--- src/rtl/uart_pkg.sv ---
// rtl/uart_pkg.sv - shared types and helpers for the buffered UART transmitter
package uart_pkg;

    localparam int PARITY_NONE = 0;
    localparam int PARITY_ODD  = 1;
    localparam int PARITY_EVEN = 2;

    typedef enum logic [2:0] {
        IDLE,
        START,
        DATA,
        PARITY,
        STOP
    } tx_state_t;

    // Data is zero-extended to 9 bits by the caller; padding zeros leave the XOR unchanged.
    function automatic logic parity_bit(input logic [8:0] data, input int mode);
        case (mode)
            PARITY_ODD:  return ~^data;
            PARITY_EVEN: return ^data;
            default:     return 1'b0;
        endcase
    endfunction

endpackage

--- src/rtl/sync_fifo.sv ---
// rtl/sync_fifo.sv - single-clock FIFO with occupancy count and overflow pulse
module sync_fifo #(
    parameter int WIDTH = 8,
    parameter int DEPTH = 8
) (
    input  logic                       clk,
    input  logic                       rst_n,
    input  logic                       wr_en,
    input  logic [WIDTH-1:0]           wr_data,
    input  logic                       rd_en,
    output logic [WIDTH-1:0]           rd_data,
    output logic                       full,
    output logic                       empty,
    output logic [$clog2(DEPTH+1)-1:0] count,
    output logic                       overflow
);

    localparam int PTR_W = $clog2(DEPTH);
    localparam int CNT_W = $clog2(DEPTH + 1);

    logic [WIDTH-1:0] mem [DEPTH];
    logic [PTR_W-1:0] wr_ptr;
    logic [PTR_W-1:0] rd_ptr;
    logic             wr_ok;
    logic             rd_ok;

    // Full is judged before any same-cycle pop, so a write at full is always dropped.
    assign full    = (count == CNT_W'(DEPTH));
    assign empty   = (count == '0);
    assign wr_ok   = wr_en && !full;
    assign rd_ok   = rd_en && !empty;
    assign rd_data = mem[rd_ptr];

    always_ff @(posedge clk) begin
        if (wr_ok) begin
            mem[wr_ptr] <= wr_data;
        end
    end

    always_ff @(posedge clk or negedge rst_n) begin
        if (!rst_n) begin
            wr_ptr   <= '0;
            rd_ptr   <= '0;
            count    <= '0;
            overflow <= 1'b0;
        end else begin
            overflow <= wr_en && full;
            if (wr_ok) begin
                wr_ptr <= wr_ptr + PTR_W'(1);
            end
            if (rd_ok) begin
                rd_ptr <= rd_ptr + PTR_W'(1);
            end
            count <= count + CNT_W'(wr_ok) - CNT_W'(rd_ok);
        end
    end

endmodule

--- src/rtl/uart_tx_buffered.sv ---
// rtl/uart_tx_buffered.sv - FIFO-fed UART transmitter sending back-to-back frames
module uart_tx_buffered
    import uart_pkg::*;
#(
    parameter int CLK_FREQ    = 100_000_000,
    parameter int BAUD_RATE   = 19_200,
    parameter int DATA_BITS   = 8,
    parameter int PARITY_MODE = 1,
    parameter int STOP_BITS   = 1,
    parameter int DEPTH       = 8
) (
    input  logic                       clk,
    input  logic                       rst_n,
    input  logic                       wr_en,
    input  logic [DATA_BITS-1:0]       wr_data,
    output logic                       full,
    output logic                       empty,
    output logic [$clog2(DEPTH+1)-1:0] count,
    output logic                       overflow,
    output logic                       busy,
    output logic                       tx_done,
    output logic                       tx_out
);

    localparam int BAUD_DIV = CLK_FREQ / BAUD_RATE;
    localparam int CNT_W    = (BAUD_DIV > 1) ? $clog2(BAUD_DIV) : 1;

    localparam logic [CNT_W-1:0] BIT_LAST  = CNT_W'(BAUD_DIV - 1);
    localparam logic [CNT_W-1:0] DONE_AT   = CNT_W'(BAUD_DIV - 2);
    localparam logic [3:0]       DATA_LAST = 4'(DATA_BITS - 1);
    localparam logic [3:0]       STOP_LAST = 4'(STOP_BITS - 1);

    tx_state_t            state;
    logic [CNT_W-1:0]     bit_cnt;
    logic [3:0]           bit_idx;
    logic [DATA_BITS-1:0] shift;
    logic                 par;
    logic [DATA_BITS-1:0] head;
    logic                 bit_end;
    logic                 frame_end;
    logic                 pop;

    assign bit_end   = (bit_cnt == BIT_LAST);
    assign frame_end = (state == STOP) && bit_end && (bit_idx == STOP_LAST);
    assign pop       = !empty && ((state == IDLE) || frame_end);

    sync_fifo #(
        .WIDTH(DATA_BITS),
        .DEPTH(DEPTH)
    ) u_fifo (
        .clk     (clk),
        .rst_n   (rst_n),
        .wr_en   (wr_en),
        .wr_data (wr_data),
        .rd_en   (pop),
        .rd_data (head),
        .full    (full),
        .empty   (empty),
        .count   (count),
        .overflow(overflow)
    );

    always_ff @(posedge clk or negedge rst_n) begin
        if (!rst_n) begin
            state   <= IDLE;
            bit_cnt <= '0;
            bit_idx <= '0;
            shift   <= '0;
            par     <= 1'b0;
            tx_out  <= 1'b1;
            busy    <= 1'b0;
            tx_done <= 1'b0;
        end else begin
            // Registered, so it is raised one cycle early to land on the frame's final cycle.
            tx_done <= (state == STOP) && (bit_idx == STOP_LAST) && (bit_cnt == DONE_AT);
            bit_cnt <= bit_end ? '0 : bit_cnt + CNT_W'(1);
            if (pop) begin
                state   <= START;
                shift   <= head;
                par     <= parity_bit(9'(head), PARITY_MODE);
                bit_cnt <= '0;
                bit_idx <= '0;
                tx_out  <= 1'b0;
                busy    <= 1'b1;
            end else begin
                case (state)
                    IDLE: begin
                        bit_cnt <= '0;
                        bit_idx <= '0;
                        tx_out  <= 1'b1;
                        busy    <= 1'b0;
                    end
                    START: begin
                        if (bit_end) begin
                            state  <= DATA;
                            tx_out <= shift[0];
                        end
                    end
                    DATA: begin
                        if (bit_end) begin
                            if (bit_idx == DATA_LAST) begin
                                bit_idx <= '0;
                                if (PARITY_MODE != PARITY_NONE) begin
                                    state  <= PARITY;
                                    tx_out <= par;
                                end else begin
                                    state  <= STOP;
                                    tx_out <= 1'b1;
                                end
                            end else begin
                                bit_idx <= bit_idx + 4'd1;
                                shift   <= shift >> 1;
                                tx_out  <= shift[1];
                            end
                        end
                    end
                    PARITY: begin
                        if (bit_end) begin
                            state  <= STOP;
                            tx_out <= 1'b1;
                        end
                    end
                    STOP: begin
                        if (bit_end) begin
                            if (bit_idx == STOP_LAST) begin
                                state   <= IDLE;
                                bit_idx <= '0;
                                busy    <= 1'b0;
                            end else begin
                                bit_idx <= bit_idx + 4'd1;
                            end
                            tx_out <= 1'b1;
                        end
                    end
                    default: begin
                        state  <= IDLE;
                        tx_out <= 1'b1;
                        busy   <= 1'b0;
                    end
                endcase
            end
        end
    end

endmodule

--- config.mk ---
export PLATFORM = ihp-sg13g2
export DESIGN_NAME = uart_tx_buffered
export DESIGN_NICKNAME = d
export VERILOG_FILES = /design/src/rtl/uart_pkg.sv /design/src/rtl/sync_fifo.sv /design/src/rtl/uart_tx_buffered.sv
export SDC_FILE = /design/constraint.sdc
export NUM_CORES = 1
export LEC_CHECK = 0
export BUFFER_PORTS_ARGS = -buffer_cell sg13g2_buf_1
export CAP_MARGIN = 20
export CORE_ASPECT_RATIO = 0.9
export CORE_MARGIN = 22
export CORE_UTILIZATION = 25
export DETAILED_ROUTE_END_ITERATION = 12
export PLACE_DENSITY = 0.37
export SYNTH_ARGS = -nofsm -noshare
export SYNTH_HDL_FRONTEND = slang
export SYNTH_HIERARCHICAL = 1
export SYNTH_SLANG_ARGS = --single-unit
--- constraint.sdc ---
create_clock -name clk -period 3.8 [get_ports clk]
set_clock_uncertainty 0.1 [all_clocks]
set_input_delay 0.38 -clock clk [delete_from_list [all_inputs] [get_ports clk]]
set_output_delay 0.38 -clock clk [all_outputs]
set_load 0.05 [all_outputs]
==> run_results.csv, run 1 <==
group,metric,value,unit
yosys,syn-cell-area,0.00958,sq mm
cts,clock_path_buffers,2,
timing,slew_headroom,60.9,%
cells_and_area,fillers,2467,
timing,slew_violations,0,
run,cap_violations,0,
yosys,synth_seq_cells,107,
power,ir_worst_vdd,3.49,mV
cts,htreeDepth,4,
timing,drv_fanout,1,
yosys,ys_seq_area_share,54.7,%
timing,timing.hold.ws,0.192,ns
global_route,antenna_found_initial,0,
global_route,overflow,0,
run_status,violations,"fanout limit",
yosys,synth_top_cell_by_area,"dfrbpq_1",
global_route,grt_max_degree,17,
worst_setup_path,critPathRequiredTime,3.89,ns
worst_setup_path,r2r-start,"u_fifo/rd_ptr[1]",
cts,ctsHoldBuffers,0,
cts,postCtsSetupBuffers,0,
yosys,ys.warnings.count,4,
cts,worstSkewPairLatency,0.30,ns
cts,numCtsBuffers,17,
power,leakage,1710,nW
cells_and_area,syn_to_final_growth,13.3,%
timing,fin_setup_tns,0,ns
timing,setup-violations-final,0,
timing,period_minus_slack,1.92,ns
die,io_pins,21,
placed_design,port_buffers,20,
worst_setup_path,critPathLaunchType,"register",
routing,wl_metal4,65,um
die,num_rows,48,
die,chipHeight,230,um
global_route,grt_pass1_vias,3612,
die,num_tap_cells,0,
die,die_area,0.0575,sq mm
die,die_w,250,um
cts,cts_root_buffer,"buf_8",
routing,route.layer.metal2.wl,8520,um
yosys,synth_ff_type,"dfrbpq_1",
timing,hold_violations,0,
routing,ant_nets,0,
die,core-area,0.0374,sq mm
routing,finalWirelength,16500,um
timing,fin_crit_sh,50.5,%
cts,cts_tree,"done",
yosys,synth_area_leaders,"dfrbpq_1 55%, mux2_1 16%, mux4_1 6.4%",
yosys,yosys.area.top_type_share,54.7,%
cts,clk_pin_slew_worst_paths,0.03,ns
placed_design,placed_cells,509,
timing,max_freq,0.522,GHz
worst_setup_path,critPathArrivalTime,2.01,ns
cts,cts.sinks,107,
power,power,0.00379,W
cells_and_area,final_net_count,539,
routing,vias_per_cell,6.15,
placed_design,dpl_cell_area,0.0101,sq mm
routing,wl_per_cell,31.1,um
cts,cts_resized,0,
worst_setup_path,rr_worst_depth,7,
routing,drt_first_pass_iters,4,
yosys,synthMostInstantiatedCell,"dfrbpq_1",
placed_design,hpwl,11800,um
global_route,grtUsageTotal,4.06,%
cells_and_area,fin_area,0.0109,sq mm
timing,rsz0062_at_grt,"no",
timing,tightestPinTransition,0.980,ns
worst_setup_path,path_class,"register to register",
routing,initialDrtViolationCount,106,
cells_and_area,fin_cells,531,
routing,drcViolationCount,0,
routing,vias,3266,
worst_setup_path,crit_path_max_fanout,8,
cells_and_area,n_antenna_cell,0,
die,initial_core_util,25.6,%
yosys,syn_inst,425,
routing,metal3_length,7920,um
min_path,hold_class,"input pin to async pin",
global_route,grt_first_pass_wirelength,25500,um
placed_design,gp_congestion,0.468,
yosys,synth_area_per_cell,22.5,sq um
yosys,ys_top_cells_by_count,"107 x dfrbpq_1, 86 x mux2_1, 28 x nor2_1",
run_status,outcome,"complete, but fails checks",
cells_and_area,drive_gt1_share,4.52,%
worst_setup_path,reg2reg_slack,1.88,ns
worst_setup_path,r2r-end,"par",
yosys,yosysUniqueCellTypes,34,
worst_setup_path,end_kind,"register",
power,powerDensity,349,mW/mm^2
cells in the final DEF (no fill, tap or decap), drive strengths merged, types with 2 or more instances in the layout:
cell,n
and2,10
nand3b,2
mux4,16
and4,3
xnor2,20
o21ai,14
nor2b,4
nor4,5
nand2,17
nand2b,8
and3,5
xor2,8
dfrbpq,107
or2,3
nor3,4
nor2,29
a21oi,12
nand4,10
nand3,13
buf,62
inv,22
tiehi,64
mux2,86
a22oi,5
registers in the layout, indices dropped and copies added (netlist names):
name	flops
bit_idx	4
u_fifo/overflow	1
shift	8
u_fifo/wr_ptr	3
u_fifo/count	4
par	1
tx_out	1
u_fifo/rd_ptr	3
state	3
tx_done	1
bit_cnt	13
u_fifo/mem	64
busy	1
worst max path at each step:
stage | startpoint | end | cells after the start
global placement | wr_en | u_fifo/mem[1][3] | 4
global route | bit_cnt[3] | shift[5] | 7
CTS | bit_cnt[3] | shift[5] | 7
detailed placement | wr_en | u_fifo/mem[5][3] | 4
finish | u_fifo/rd_ptr[1] | par | 7
floorplan | u_fifo/count[1] | u_fifo/count[3] | 9
critical path, stage by stage, from the launching register on:
cell and delay (ns):
dfrbpq_1 0.26, buf_1 0.39, mux4_1 0.35, mux2_1 0.18
xnor2_1 0.12, xnor2_1 0.14, xnor2_1 0.14, mux2_1 0.12
metrics by stage:
stage | util [%] | worst slack (ns)
floorplan | - | 1.34
global placement | 27.0 | 1.85
detailed placement | 27.0 | 1.85
CTS | 29.1 | 1.85
global route | 29.1 | 1.68
finish | 29.1 | 1.88
final cells by class:
cell class	instances	area (sq um)	area share, %
Timing Repair Buffer	45	327	3.01
Clock buffer	17	749	6.90
Clock inverter	5	27.2	0.251
Tie cell	64	464	4.28
Sequential cell	107	5240	48.3
Multi-Input combinational cell	276	3950	36.4
Inverter	17	92.5	0.852
cell families (layout without fill, tap and decap cells):
group,after synthesis,count (layout),share of synthesized area [%]
muxes,102,102,22.7
buffers and inverters,41,84,3.92
other,1,64,0.0758
xor gates and xnor gates,28,28,4.24
and+or+nand+nor,113,113,11.1
DFF,107,107,54.7
AOI/OAI and AO/OA,33,33,3.31
power breakdown:
part           internal [W]  total [W]  switching (W)
logic              0.000385   0.000665       0.000280
registers           0.00203    0.00216       0.000130
clock network      0.000634   0.000973       0.000337
total               0.00305    0.00379       0.000747
metal layers:
metal   global-route usage, %  part of all wire, %  vias up
Metal1                      -                    -     1751
Metal2                   9.55                   52     1499
Metal3                   6.97                   48       16
Metal4                      0                 0.39        0
Metal5                      0                    0        -
Note: power is estimated with default switching activity, not from simulation.
==> inputs of run 2 (changes only) <==
--- a/config.mk
+++ b/config.mk
@@ -5,13 +5,14 @@
 export SDC_FILE = /design/constraint.sdc
 export NUM_CORES = 1
 export LEC_CHECK = 0
+export ABC_AREA = 1
 export BUFFER_PORTS_ARGS = -buffer_cell sg13g2_buf_1
 export CAP_MARGIN = 20
 export CORE_ASPECT_RATIO = 0.9
 export CORE_MARGIN = 22
 export CORE_UTILIZATION = 25
 export DETAILED_ROUTE_END_ITERATION = 12
-export PLACE_DENSITY = 0.37
+export PLACE_DENSITY = 0.38
 export SYNTH_ARGS = -nofsm -noshare
 export SYNTH_HDL_FRONTEND = slang
 export SYNTH_HIERARCHICAL = 1
==> constraint.sdc (replaced) <==
create_clock -name clk -period 1.65 [get_ports clk]
set_clock_uncertainty 0.1 [all_clocks]
set_input_delay 0.165 -clock clk [delete_from_list [all_inputs] [get_ports clk]]
set_output_delay 0.165 -clock clk [all_outputs]
set_load 0.05 [all_outputs]
==> run_results.csv, run 2 <==
group,metric,value,unit
run_status,outcome,"complete, but fails checks",
run_status,violations,"fanout limit",
yosys,yosys.area.top_type_share,55.4,%
cts,clock_path_buffers,2,
yosys,synth_seq_cells,107,
routing,drt_first_pass_iters,4,
yosys,ys_seq_area_share,55.4,%
global_route,grt_pass1_vias,4478,
global_route,overflow,0,
die,initial_core_util,25.5,%
cells_and_area,regMostFlops,"u_fifo/mem",
global_route,grt_first_pass_wirelength,28900,um
cts,numCtsBuffers,17,
yosys,yosysUniqueCellTypes,32,
timing,fin_crit_sh,93.6,%
die,die_area,0.0569,sq mm
placed_design,placed_cells,710,
cts,cts_root_buffer,"buf_8",
placed_design,dp_slack,-0.00530,ns
routing,route.layer.metal2.wl,9050,um
worst_setup_path,critPathRequiredTime,1.74,ns
cells_and_area,fin_area,0.0112,sq mm
yosys,ys.warnings.count,4,
yosys,syn_inst,584,
placed_design,gp_congestion,0.469,
routing,finalWirelength,18200,um
die,num_tap_cells,0,
yosys,synth_xor_area_share,2.92,%
worst_setup_path,end_kind,"register",
die,num_rows,48,
yosys,synth_ff_type,"dfrbpq_1",
cells_and_area,syn_to_final_growth,18.5,%
routing,vias_per_cell,5.62,
yosys,synth_area_leaders,"dfrbpq_1 55%, nand2_1 9.2%, o21ai_1 7.7%",
cells_and_area,final_common_cell,"nand2_1",
timing,hold_violations,0,
power,powerDensity,759,mW/mm^2
timing,timing.hold.ws,0.0901,ns
cells_and_area,final_cell_mix,"118 x nand2_1, 100 x dfrbpq_1, 80 x o21ai_1, 71 x buf_1, 69 x inv_1",
yosys,syn-cell-area,0.00946,sq mm
routing,initialDrtViolationCount,138,
power,ir_worst_vdd,53.8,mV
routing,drcViolationCount,0,
routing,metal3_length,8980,um
die,die_w,249,um
placed_design,dpl_cell_area,0.0103,sq mm
placed_design,port_buffers,20,
cts,cts.sinks,107,
timing,slew_violations,0,
cells_and_area,fin_cells,738,
cells_and_area,drive_gt1_share,10.8,%
worst_setup_path,critPathLaunchType,"register",
cts,worstSkewPairLatency,0.30,ns
yosys,synthSimpleGateAreaFrac,19.2,%
worst_setup_path,crit_path_max_fanout,6,
cts,htreeDepth,4,
timing,drv_fanout,1,
timing,setup-violations-final,0,
yosys,synth_comb_area_leader,"simple AND/OR/NAND/NOR gates",
run,cap_violations,0,
global_route,grt_max_degree,17,
die,chipHeight,229,um
worst_setup_path,path_class,"register to register",
worst_setup_path,rr_worst_depth,14,
cells_and_area,largest_reg_flops,64,
cells_and_area,final_net_count,746,
timing,fin_ws,0.106,ns
die,io_pins,21,
power,power,0.00850,W
worst_setup_path,critPathArrivalTime,1.63,ns
routing,wl_per_cell,24.6,um
global_route,grtUsageTotal,4.48,%
placed_design,hpwl,14100,um
cts,cts_tree,"done",
die,core-area,0.0371,sq mm
yosys,synthMostInstantiatedCell,"nand2_1",
yosys,synth_top_cell_by_area,"dfrbpq_1",
yosys,synth_compound_area_share,14.7,%
timing,period_minus_slack,1.54,ns
timing,max_freq,0.647,GHz
routing,ant_nets,0,
yosys,synth_area_per_cell,16.2,sq um
cts,clk_pin_slew_worst_paths,0.03,ns
timing,tightestPinTransition,0.237,ns
power,leakage,1660,nW
routing,vias,4145,
cells_and_area,top_regs,"u_fifo/mem: 64 flops, bit_cnt: 13 flops, shift: 8 flops",
cells_and_area,n_antenna_cell,0,
timing,rsz0062_at_grt,"yes",
yosys,ys_top_cells_by_count,"120 x nand2_1, 107 x dfrbpq_1, 80 x o21ai_1",
routing,wl_metal4,150,um
yosys,muxShareOfSynthArea,1.15,%
global_route,antenna_found_initial,0,
min_path,hold_class,"input pin to async pin",
timing,slew_headroom,90.5,%
[run 2: routing by layer]
layer	vias to the layer above	part of all wire, %	GRT usage (%)
Metal1	2257	-	-
Metal2	1862	50	9.99
Metal3	24	49	8.09
Metal4	2	0.82	0
Metal5	-	0.0055	0
[run 2: area by class of cell]
class | count | area (sq um)
Clock inverter | 5 | 27.2
Sequential cell | 107 | 5250
Timing Repair Buffer | 85 | 660
Tie cell | 64 | 464
Clock buffer | 17 | 749
Inverter | 73 | 417
Fill cell | 2516 | 25900
Multi-Input combinational cell | 387 | 3630
[run 2: worst paths after layout]
kind,slack (ns),end,startpoint
min in group clk,0.09,u_fifo/mem[6][3],wr_data[3]
worst max-delay path,0.11,u_fifo/count[3],bit_idx[1]
worst min register to register,0.18,bit_cnt[0],bit_cnt[0]
worst min-delay path,0.09,bit_idx[1],rst_n
worst max register to register,0.11,u_fifo/count[3],bit_idx[1]
max in group asynchronous,0.95,shift[6],rst_n
[run 2: cell families (layout without fill, tap and decap cells)]
logic type | count (synthesis) | after routing
buf+inv | 89 | 180
mux | 6 | 6
other cells | 1 | 64
compound gates | 140 | 140
flops | 107 | 107
xor+xnor | 19 | 19
simple gates | 222 | 222
[run 2: critical path: stages, from the launching register on]
cell and delay, ns:
dfrbpq_1 0.18, inv_1 0.05, nand4_1 0.18, nor2_2 0.11
inv_1 0.07, a21oi_2 0.07, nand2_2 0.08, inv_4 0.05
nand2_2 0.06, xnor2_1 0.12, nor2b_2 0.09, nand3_1 0.12
nand2_1 0.05, nand2_1 0.06, nand2_1 0.03
[run 2: power by group]
| part | internal [W] | switching [W] | total (W) |
|---|---|---|---|
| clock network | 0.00146 | 0.000763 | 0.00223 |
| logic | 0.000557 | 0.000852 | 0.00141 |
| registers | 0.00456 | 0.000303 | 0.00487 |
[run 2: what timing repair did]
action | 4_1_cts | 5_1_grt
endpoints found under the setup margin | 2 | 8
cloned | 0 | 0
hold endpoints to repair | 1 | 0
hold buffers | 1 | 0
setup buffers | 1 | 4
gates resized for setup | 1 | 9
pin swaps | 1 | 12
[run 2: metrics by stage]
step / util [%] / TNS [ns]
floorplan: - / -0.00342
global placement: 27.9 / 0
detailed placement: 27.9 / -0.00530
CTS: 30.1 / 0
global route: 30.2 / -0.0166
finish: 30.2 / 0
==> inputs of run 3 (changes only) <==
--- a/config.mk
+++ b/config.mk
@@ -12,6 +12,7 @@
 export CORE_MARGIN = 22
 export CORE_UTILIZATION = 25
 export DETAILED_ROUTE_END_ITERATION = 12
+export MAX_ROUTING_LAYER = Metal4
 export PLACE_DENSITY = 0.38
 export SYNTH_ARGS = -nofsm -noshare
 export SYNTH_HDL_FRONTEND = slang
==> run_results.csv, run 3 (synthesis gave the netlist of run 2 again) <==
group,metric,value,unit
power,p_sw,0.00191,W
placed_design,dpl_cell_area,0.0103,sq mm
worst_setup_path,crit_path_max_fanout,6,
placed_design,hpwl,14100,um
cts,cts.sinks,107,
worst_setup_path,r2r-end,"u_fifo/count[3]",
cells_and_area,multi_input_area,0.00363,sq mm
timing,fin_crit_sh,92.6,%
routing,wl_per_cell,24.7,um
cells_and_area,fillers,2516,
power,pwr-share-seq,57.3,%
worst_setup_path,rr_worst_depth,14,
cts,htreeDepth,4,
min_path,hold_class,"input pin to register",
cells_and_area,top_regs,"u_fifo/mem: 64 flops, bit_cnt: 13 flops, shift: 8 flops",
cells_and_area,final_net_count,746,
run_status,outcome,"complete, but fails checks",
min_path,worstHoldPathCells,3,
die,num_tap_cells,0,
run,cap_violations,0,
cells_and_area,final_cell_mix,"118 x nand2_1, 100 x dfrbpq_1, 80 x o21ai_1, 71 x buf_1, 69 x inv_1",
min_path,hold_end,"u_fifo/mem[6][3]",
placed_design,gp_congestion,0.574,
power,ir_worst_vdd,53.3,mV
worst_setup_path,end_kind,"register",
cts,clock_path_buffers,2,
worst_setup_path,critPathRequiredTime,1.74,ns
placed_design,port_buffers,20,
routing,drt_first_pass_iters,4,
power,powerDensity,758,mW/mm^2
timing,hold_violations,0,
timing,max_freq,0.654,GHz
cells_and_area,register_area,0.00525,sq mm
cells_and_area,final_common_cell,"nand2_1",
global_route,overflow,0,
worst_setup_path,reg2reg_slack,0.12,ns
die,chipHeight,229,um
cts,worstSkewPairLatency,0.30,ns
die,die_w,249,um
run_status,violations,"fanout limit",
routing,ant_nets,0,
die,die_area,0.0569,sq mm
global_route,grt_max_degree,17,
timing,period_minus_slack,1.53,ns
global_route,antenna_found_initial,0,
die,core-area,0.0371,sq mm
cts,cts_root_buffer,"buf_8",
global_route,grt_first_pass_wirelength,28900,um
die,io_pins,21,
worst_setup_path,path_class,"register to register",
timing,slew_violations,0,
timing,rsz0062_at_grt,"yes",
routing,finalWirelength,18200,um
cells_and_area,fin_area,0.0112,sq mm
power,clockPowerShare,26.1,%
timing,tightestPinTransition,0.244,ns
timing,drv_fanout,1,
cells_and_area,drive_gt1_share,10.8,%
power,leakage,1660,nW
power,switching_share,22.5,%
routing,initialDrtViolationCount,130,
routing,vias,4152,
power,power,0.00850,W
global_route,grtUsageTotal,6.22,%
routing,vias_per_cell,5.63,
cells_and_area,syn_to_final_growth,18.5,%
power,internal_power,0.00658,W
cts,clk_pin_slew_worst_paths,0.03,ns
die,initial_core_util,25.5,%
timing,slew_headroom,90.3,%
routing,drcViolationCount,0,
timing,setup-violations-final,0,
cts,numCtsBuffers,17,
min_path,hold_start,"wr_data[3]",
cts,cts_tree,"done",
die,num_rows,48,
cells_and_area,largest_reg_flops,64,
worst_setup_path,critPathLaunchType,"register",
cells_and_area,n_antenna_cell,0,
cells_and_area,regMostFlops,"u_fifo/mem",
worst_setup_path,r2r-start,"bit_idx[1]",
worst_setup_path,critPathArrivalTime,1.62,ns
global_route,grt_pass1_vias,4519,
power,combinationalPowerShare,16.6,%
run 3: cell counts in the layout (fill, tap and decap cells not counted):
No cell type changed its count.
run 3: power groups by stage:
stage	sequential (W)	combinational, W	clock [W]
2_1_floorplan	0.00488	0.00101	0
3_3_place_gp	0.00490	0.00140	0
3_5_place_dp	0.00491	0.00141	0
4_1_cts	0.00488	0.00143	0.00229
5_1_grt	0.00493	0.00161	0.00237
6_report	0.00487	0.00141	0.00222
run 3: metrics by stage:
stage                     setup TNS, ns  util [%]  setup WS [ns]  instances  hold WS, ns
after CTS                             0      30.1         0.0244        734       0.0790
after global placement                0      27.9         0.0304        710        0.166
after global routing            -0.0161      30.2        -0.0108        738       0.0890
final                                 0      30.2          0.122        738       0.0920
after detailed placement       -0.00530      27.9       -0.00530        710        0.169
after floorplan                -0.00342         -       -0.00342        647        0.153
run 3: area by class of cell:
cell class / count / share of cell area [%]
Tie cell: 64 / 4.15
Sequential cell: 107 / 46.9
Clock inverter: 5 / 0.243
Inverter: 73 / 3.72
Multi-Input combinational cell: 387 / 32.4
Clock buffer: 17 / 6.69
Timing Repair Buffer: 85 / 5.89
run 3: worst max-delay path by stage:
stage	from	end	slack [ns]	depth (start not counted)
after global routing	bit_cnt[1]	bit_cnt[12]	-0.01	9
after detailed placement	u_fifo/rd_ptr[0]	par	-0.005	10
after floorplan	bit_cnt[0]	u_fifo/count[3]	-0.003	15
final	bit_idx[1]	u_fifo/count[3]	0.12	14
after global placement	u_fifo/rd_ptr[0]	par	0.03	10
after CTS	u_fifo/rd_ptr[0]	par	0.02	10
run 3: worst max-delay path, cell delays in order, from the launching register on:
cell and delay (ns):
dfrbpq_1 0.18, inv_1 0.05, nand4_1 0.18, nor2_2 0.10
inv_1 0.06, a21oi_2 0.07, nand2_2 0.08, inv_4 0.05
nand2_2 0.06, xnor2_1 0.12, nor2b_2 0.09, nand3_1 0.12
nand2_1 0.05, nand2_1 0.06, nand2_1 0.03
run 3: routing by layer:
layer	vias up	routed length, um	global-route usage [%]
Metal3	26	8980	8.11
Metal5	-	0	-
Metal1	2256	-	-
Metal2	1870	9130	9.99
Metal4	0	99	0
run 3: timing repair:
item,4_1_cts,5_1_grt
pin swaps,1,12
resized for setup,1,9
setup buffers,1,4
endpoints found under the setup margin,2,8
hold endpoints to repair,1,0
hold buffers,1,0
